**src/rtl/bcd_pkg.sv**
```systemverilog
// Shared types and constants for the sequential binary-to-BCD converter.
// Holds the FSM state encoding, the digit width and a counter-width helper.
package bcd_pkg;

    typedef enum logic [1:0] {
        IDLE,
        SHIFT,
        DONE
    } state_t;

    localparam int DIGIT_W = 4;

    // The bit counter must be able to hold the value WIDTH itself.
    function automatic int cnt_width(input int w);
        return (w < 1) ? 1 : $clog2(w + 1);
    endfunction

endpackage

```
**src/rtl/bcd_digit_adj.sv**
```systemverilog
// Double-dabble digit correction: adds 3 to any BCD digit of 5 or more
// so that the following left shift carries correctly into the next digit.
module bcd_digit_adj
    import bcd_pkg::*;
(
    input  logic [DIGIT_W-1:0] i_digit,
    output logic [DIGIT_W-1:0] o_digit
);

    always_comb begin
        o_digit = i_digit;
        if (i_digit >= DIGIT_W'(5)) begin
            o_digit = i_digit + DIGIT_W'(3);
        end
    end

endmodule

```
**src/rtl/bits_to_bcd_seq.sv**
```systemverilog
// Iterative binary-to-BCD converter, one input bit per clock.
// Start/busy/done handshake; overflow flags values above 10^DIGITS-1.
module bits_to_bcd_seq
    import bcd_pkg::*;
#(
    parameter int WIDTH  = 9,
    parameter int DIGITS = 3
) (
    input  logic                    clk,
    input  logic                    rst,
    input  logic                    start,
    input  logic [WIDTH-1:0]        bin,
    output logic                    busy,
    output logic                    done,
    output logic [DIGIT_W*DIGITS-1:0] bcd,
    output logic                    overflow
);

    localparam int SW    = DIGIT_W * DIGITS;
    localparam int CNT_W = cnt_width(WIDTH);

    state_t           r_state;
    state_t           w_next;
    logic [WIDTH-1:0] r_bin;
    logic [SW-1:0]    r_scr;
    logic             r_ovf;
    logic [CNT_W-1:0] r_cnt;
    logic [SW-1:0]    r_bcd;
    logic             r_ovf_out;
    logic             r_done;
    logic             r_busy;

    logic [SW-1:0]    w_adj;
    logic [SW-1:0]    w_scr_sh;
    logic [WIDTH-1:0] w_bin_sh;
    logic             w_carry;

    for (genvar k = 0; k < DIGITS; k++) begin : g_adj
        bcd_digit_adj u_adj (
            .i_digit (r_scr[k*DIGIT_W +: DIGIT_W]),
            .o_digit (w_adj[k*DIGIT_W +: DIGIT_W])
        );
    end

    // Shift {adjusted digits, binary} left; the bit leaving the top digit
    // is the overflow carry.
    if (SW > 1) begin : g_sh_wide
        assign w_scr_sh = {w_adj[SW-2:0], r_bin[WIDTH-1]};
    end else begin : g_sh_narrow
        assign w_scr_sh = r_bin[WIDTH-1];
    end
    assign w_carry  = w_adj[SW-1];
    assign w_bin_sh = r_bin << 1;

    always_ff @(posedge clk) begin
        if (rst) begin
            r_state <= IDLE;
        end else begin
            r_state <= w_next;
        end
    end

    always_comb begin
        w_next = r_state;
        unique case (r_state)
            IDLE: begin
                if (start) begin
                    w_next = SHIFT;
                end
            end
            SHIFT: begin
                if (r_cnt == CNT_W'(1)) begin
                    w_next = DONE;
                end
            end
            DONE: begin
                w_next = IDLE;
            end
            default: begin
                w_next = IDLE;
            end
        endcase
    end

    always_ff @(posedge clk) begin
        if (rst) begin
            r_bin     <= '0;
            r_scr     <= '0;
            r_ovf     <= 1'b0;
            r_cnt     <= '0;
            r_bcd     <= '0;
            r_ovf_out <= 1'b0;
            r_done    <= 1'b0;
            r_busy    <= 1'b0;
        end else begin
            // busy/done are registered so they line up with the bcd update
            r_done <= (r_state == DONE);
            r_busy <= (r_state != IDLE);
            case (r_state)
                IDLE: begin
                    if (start) begin
                        r_bin <= bin;
                        r_scr <= '0;
                        r_ovf <= 1'b0;
                        r_cnt <= CNT_W'(WIDTH);
                    end
                end
                SHIFT: begin
                    r_bin <= w_bin_sh;
                    r_scr <= w_scr_sh;
                    r_ovf <= r_ovf | w_carry;
                    r_cnt <= r_cnt - CNT_W'(1);
                end
                DONE: begin
                    r_bcd     <= r_scr;
                    r_ovf_out <= r_ovf;
                end
                default: begin
                end
            endcase
        end
    end

    assign busy     = r_busy;
    assign done     = r_done;
    assign bcd      = r_bcd;
    assign overflow = r_ovf_out;

endmodule

```
**config.mk**
```make
export PLATFORM = ihp-sg13g2
export DESIGN_NAME = bits_to_bcd_seq
export DESIGN_NICKNAME = d
export VERILOG_FILES = /design/src/rtl/bcd_pkg.sv /design/src/rtl/bcd_digit_adj.sv /design/src/rtl/bits_to_bcd_seq.sv
export SDC_FILE = /design/constraint.sdc
export NUM_CORES = 1
export LEC_CHECK = 0
export ABC_AREA = 1
export BUFFER_PORTS_ARGS = -buffer_cell sg13g2_buf_1
export CAP_MARGIN = 20
export CORE_ASPECT_RATIO = 1.25
export CORE_MARGIN = 20
export CORE_UTILIZATION = 30
export DETAILED_ROUTE_END_ITERATION = 7
export PLACE_DENSITY = 0.45
export SYNTH_ARGS = -nofsm -noshare
export SYNTH_HDL_FRONTEND = slang
export SYNTH_HIERARCHICAL = 1
export SYNTH_SLANG_ARGS = --single-unit
export TNS_END_PERCENT = 20
```
**constraint.sdc**
```tcl
create_clock -name clk -period 1.1 [get_ports clk]
set_input_delay 0.11 -clock clk [delete_from_list [all_inputs] [get_ports clk]]
set_output_delay 0.11 -clock clk [all_outputs]
set_load 0.03 [all_outputs]
```
==> results_dict.tcl, run 1 <==
set metrics [dict create \
    status "complete, no violations" \
    diodes 0 \
    finalHoldViolCount 0 \
    most-common-layout-cells "buf_1, dfrbpq_1, tiehi" \
    gp_congestion 0.471 \
    min_period_ns 0.951 \
    routed_wl_mm 6.75 \
    via_count 1652 \
    stdcell_area_sq_um 4530 \
    drt_iter0_drc 75 \
    cts_buffer_depth 2 \
    start_util_pct 31.6 \
    antenna_found_initial 0 \
    post-cts-setup-buffers 0 \
    endpoint "r_bin[7]" \
    finalClockSkew_ns 0.00332 \
    die-area_sq_um 23600 \
    drtAntennaViolNets 0 \
    hpwlAfterDp_mm 5.26 \
    rows 32 \
    wl_metal3_mm 2.87 \
    grt_pass1_wl_mm 10.9 \
    overflow 0 \
    hold_path.class "primary input to register" \
    critical_path.max_fanout 8 \
    synth_area_sq_um 3870 \
    gr-usage-all-layers_pct 4.21 \
    syn_to_final_growth_pct 17.0 \
    pin_count 27 \
    cts_resized 0 \
    cts_hold_buf 0 \
    max_cap_viol_count 0 \
    required_ns 1.21 \
    synth_area_leaders "dfrbpq_1, a21oi_1, o21ai_1" \
    cp-startpoint "r_state[0]" \
    grt_busiest_layer "Metal2" \
    synth_top_area_cell "dfrbpq_1" \
    r2r-end "r_bin[7]" \
    synth_seq_cells 43 \
    wire_per_inst_um 20.5 \
    cts_made_buffers 9 \
    p_leak_nw 491 \
    critical_path_class "register to register" \
    r2r_cells 5 \
    register_area_sq_um 2110 \
    synth-seq-area-share_pct 54.4 \
    place_area_sq_um 4370 \
    grt_use_metal4_pct 0 \
    slew_headroom_pct 92.4 \
    netlist.area_leader.share_pct 54.4 \
    final_common_cell "buf_1" \
    instances_no_fill 329 \
    use_metal2_pct 10.8 \
    viasPerCell 5.02 \
    fillCellCount 828 \
    powerDensity_nw_per_um2 695 \
    irDropWorstVdd_mv 4.93 \
    cts_sinks 43 \
    finalSetupViolCount 0 \
    taps 0 \
    final_max_slew_viol_count 0 \
    grt_max_degree 9 \
    regToRegSetupSlack_ns 0.15 \
    cp_data_arrival_time_ns 1.06 \
    setup-tns-final_ns 0 \
    core-area_sq_um 12300 \
    drive_gt1_share_pct 9.73 \
    drc 0 \
    rsz0062_at_grt "no" \
    place_inst 315 \
    ys_warn_count 6 \
    tritoncts "built" \
    worstSetupEndpointType "register" \
    metal2_length_mm 3.87 \
    ctsHtreeMaxLevel 3 \
    port_buffers 26 \
    fin_nets 338 \
    avgSynthCellArea_sq_um 16.3 \
    multi_input_area_sq_um 1420 \
    die_width_um 142 \
    max_freq_ghz 1.05 \
    dr.pass1.iters 4 \
    drv_fanout 0 \
    critPathLaunchType "register" \
    wl_metal4_um 11 \
    tightest_slew_ns 0.192 \
    grt_pass1_vias 1796 \
    yosysUniqueCellTypes 22 \
    period_share_pct 86.5 \
    dieHeight_um 167 \
    r2r-start "r_state[0]" \
    cts_root_buffer "buf_4" \
    metal3_usage_pct 6.48 \
    clk_pin_slew_worst_paths_ns 0.05 \
    p_total_mw 3.15 \
    syn_inst 238 \
    clkLatencyLatePin_ns 0.23 \
]
[metal layers]
layer	part of all wire [%]	vias up
Metal5	0	-
Metal2	57	691
Metal1	-	957
Metal4	0.16	0
Metal3	42	4
[synth_stat cells]
library cell and number:
nand2_1 18, buf_8 3, tiehi 1, nor2_1 17, nand3_1 6, inv_4 4
inv_8 1, buf_1 3, dfrbpq_1 43, nand2_2 10, xnor2_1 6, inv_1 21
buf_2 4, nor2b_1 15, a21oi_1 38, inv_2 3, buf_4 1, nor2_2 2
a22oi_1 12, nor3_1 5, o21ai_1 24, a21oi_2 1
[worst min-delay path by stage]
stage / slack (ns) / startpoint / depth (start not counted) / endpoint
floorplan: 0.17 / rst / 1 / r_state[1]
global placement: 0.29 / bin[0] / 3 / r_bin[0]
detailed placement: 0.29 / bin[0] / 3 / r_bin[0]
CTS: 0.03 / bin[0] / 3 / r_bin[0]
global route: 0.03 / bin[0] / 3 / r_bin[0]
finish: 0.05 / bin[0] / 3 / r_bin[0]
[worst max-delay path, stage by stage, from the launching register on]
cell,delay [ns]
dfrbpq_1,0.30
inv_8,0.06
a21oi_2,0.12
buf_1,0.19
o21ai_1,0.09
a21oi_1,0.07
[area by class of cell]
cell class | count | area share [%]
Clock inverter | 5 | 0.601
Tie cell | 43 | 6.89
Inverter | 29 | 4.37
Clock buffer | 9 | 2.89
Sequential cell | 43 | 46.5
Multi-Input combinational cell | 154 | 31.3
Timing Repair Buffer | 46 | 7.45
[power by group]
group | switching, mW | internal (mW)
combinational | 0.153 | 0.0830
sequential | 0.0322 | 2.19
clock | 0.370 | 0.314
total | 0.555 | 2.59
[kinds of logic after synthesis]
logic type,after synthesis,synth area share [%]
buf+inv,40,8.81
simple gates,73,16.0
compound gates,75,18.3
flops,43,54.4
other cells,1,0.188
xor+xnor,6,2.25
[per-stage QoR]
| stage | util [%] | hold slack (ns) | setup WS, ns |
|---|---|---|---|
| 2_1_floorplan | - | 0.169 | 0.271 |
| 3_3_place_gp | 35.7 | 0.292 | 0.183 |
| 3_5_place_dp | 35.7 | 0.287 | 0.151 |
| 4_1_cts | 37.0 | 0.0341 | 0.136 |
| 5_1_grt | 37.0 | 0.0259 | 0.0541 |
| 6_report | 37.0 | 0.0472 | 0.149 |
[sequential cells by signal, indices dropped and copies added (netlist names)]
name and flops:
busy 1, r_state 2, r_ovf 1, overflow 1, r_scr 12, done 1, r_bin 9, r_cnt 4
bcd 12
Power figures use the tool's default switching activity.
==> inputs of run 2 (changes only) <==
--- a/config.mk
+++ b/config.mk
@@ -15,6 +15,5 @@
 export PLACE_DENSITY = 0.45
 export SYNTH_ARGS = -nofsm -noshare
 export SYNTH_HDL_FRONTEND = slang
-export SYNTH_HIERARCHICAL = 1
 export SYNTH_SLANG_ARGS = --single-unit
 export TNS_END_PERCENT = 20
==> results_dict.tcl, run 2 <==
set metrics [dict create \
    clk_pin_slew_worst_paths_ns 0.05 \
    diodes 0 \
    synth_top_cells_by_count "a21oi_1, dfrbpq_1, nand2_1, o21ai_1, inv_1" \
    avgSynthCellArea_sq_um 16.7 \
    hold_slack_ns 0.0341 \
    p_total_mw 3.14 \
    critical_path_class "register to register" \
    metal2_length_mm 3.64 \
    wire_per_inst_um 20.2 \
    synth_area_leaders "dfrbpq_1, a21oi_1, o21ai_1" \
    yosysUniqueCellTypes 24 \
    synth_area_sq_um 3840 \
    wl_metal4_um 72 \
    cpMaxStageDelayCell "dfrbpq_1" \
    required_ns 1.22 \
    drv_fanout 0 \
    drc 0 \
    finalClockSkew_ns 0.00690 \
    die-area_sq_um 23500 \
    period_share_pct 89.8 \
    synth_ff_type "dfrbpq_1" \
    most-common-layout-cells "a21oi_1, dfrbpq_1, tiehi" \
    gr-usage-all-layers_pct 4.14 \
    tightest_slew_ns 0.269 \
    ys_warn_count 1 \
    worstHoldEndpoint "r_bin[0]" \
    slew_headroom_pct 89.3 \
    fin_nets 333 \
    tritoncts "built" \
    hold_path.class "primary input to register" \
    netlist.area_leader.share_pct 54.8 \
    routed_wl_mm 6.55 \
    irDropWorstVdd_mv 3.52 \
    cts_hold_buf 0 \
    r2r-start "r_state[0]" \
    cts_root_buffer "buf_4" \
    finalHoldViolCount 0 \
    gp_congestion 0.461 \
    overflow 0 \
    max_freq_ghz 1.01 \
    cts_resized 0 \
    ctsHtreeMaxLevel 3 \
    cp_data_arrival_time_ns 1.10 \
    status "complete, no violations" \
    cts_made_buffers 9 \
    die_width_um 141 \
    synthMostInstantiatedCell "a21oi_1" \
    rsz0062_at_grt "no" \
    antenna_found_initial 0 \
    grt_pass1_wl_mm 10.6 \
    viasPerCell 5.17 \
    drt_iter0_drc 56 \
    grt_max_degree 9 \
    cp_cell_sequence "inv_4 > nor2_2 > buf_2 > buf_1 > nor2b_1 > a21oi_1 > a21oi_1" \
    syn_inst 230 \
    taps 0 \
    clkLatencyLatePin_ns 0.24 \
    cts_buffer_depth 2 \
    critical_path.max_fanout 8 \
    min_period_ns 0.988 \
    wl_metal3_mm 2.84 \
    max_stage_delay_ns 0.24 \
    via_count 1676 \
    cp_common_cell "a21oi_1" \
    synth_top_area_cell "dfrbpq_1" \
    start_util_pct 31.5 \
    port_buffers 26 \
    hpwlAfterDp_mm 5.00 \
    r2r_cells 7 \
    drive_gt1_share_pct 12.0 \
    synth_seq_cells 43 \
    holdPathStages 2 \
    r2r-end "r_bin[3]" \
    grt_pass1_vias 1736 \
    setup-tns-final_ns 0 \
    post-cts-setup-buffers 0 \
    core-area_sq_um 12200 \
    worstSetupEndpointType "register" \
    syn_to_final_growth_pct 18.3 \
    multi_input_area_sq_um 1410 \
    finalSetupViolCount 0 \
    critPathLaunchType "register" \
    synth-seq-area-share_pct 54.8 \
    fillCellCount 806 \
    register_area_sq_um 2110 \
    p_leak_nw 490 \
    regToRegSetupSlack_ns 0.11 \
    final_common_cell "a21oi_1" \
    cts_sinks 43 \
    final_max_slew_viol_count 0 \
    pin_count 27 \
    max_cap_viol_count 0 \
    dr.pass1.iters 4 \
    powerDensity_nw_per_um2 691 \
    drtAntennaViolNets 0 \
    rows 32 \
    hold_start "rst" \
    dieHeight_um 167 \
]
==> run 2: how the worst max path moves through the flow <==
stage	startpoint	to	slack [ns]	cells after the start
global placement	r_state[0]	r_bin[1]	0.14	7
CTS	r_state[1]	r_scr[10]	0.11	7
floorplan	r_state[0]	r_cnt[1]	0.23	8
finish	r_state[0]	r_bin[3]	0.11	7
global route	r_state[1]	r_scr[10]	0.03	7
detailed placement	r_state[0]	r_bin[1]	0.12	7
==> run 2: where the power goes <==
part           total, mW  switching [mW]  internal (mW)
logic              0.236           0.156         0.0802
clock network      0.688           0.373          0.314
registers           2.22          0.0243           2.19
==> run 2: per-layer routing <==
| metal | share of wire [%] | global-route usage (%) |
|---|---|---|
| Metal2 | 56 | 10.7 |
| Metal3 | 43 | 6.35 |
| Metal4 | 1.1 | 0 |
| Metal5 | 0 | 0 |
==> run 2: worst max-delay path, delay by kind of cell, from the launching register on <==
family,cells,cell delay [ns]
AO/OA/AOI/OAI,2,0.14
buffers and inverters,3,0.36
flip-flops,1,0.24
AND/OR/NAND/NOR,2,0.14
==> run 2: metrics by stage <==
step | worst slack (ns) | utilization [%] | area [sq um] | instances
floorplan | 0.231 | - | 4150 | 272
global placement | 0.141 | 36.0 | 4390 | 310
detailed placement | 0.122 | 36.0 | 4390 | 310
CTS | 0.109 | 37.3 | 4550 | 324
global route | 0.0273 | 37.3 | 4550 | 324
finish | 0.112 | 37.3 | 4550 | 324
==> run 2: area by class of cell <==
class	count	area share (%)
Timing Repair Buffer	49	9.22
Inverter	21	3.11
Clock buffer	9	2.87
Tie cell	43	6.87
Sequential cell	43	46.3
Clock inverter	5	0.599
Multi-Input combinational cell	154	31.0
==> run 2: logic make-up after synthesis <==
kind of cell,Yosys count,share of synthesized area (%)
AOI/OAI and AO/OA,79,19.4
DFF,43,54.8
buffers and inverters,32,8.36
and+or+nand+nor,75,17.2
other,1,0.189
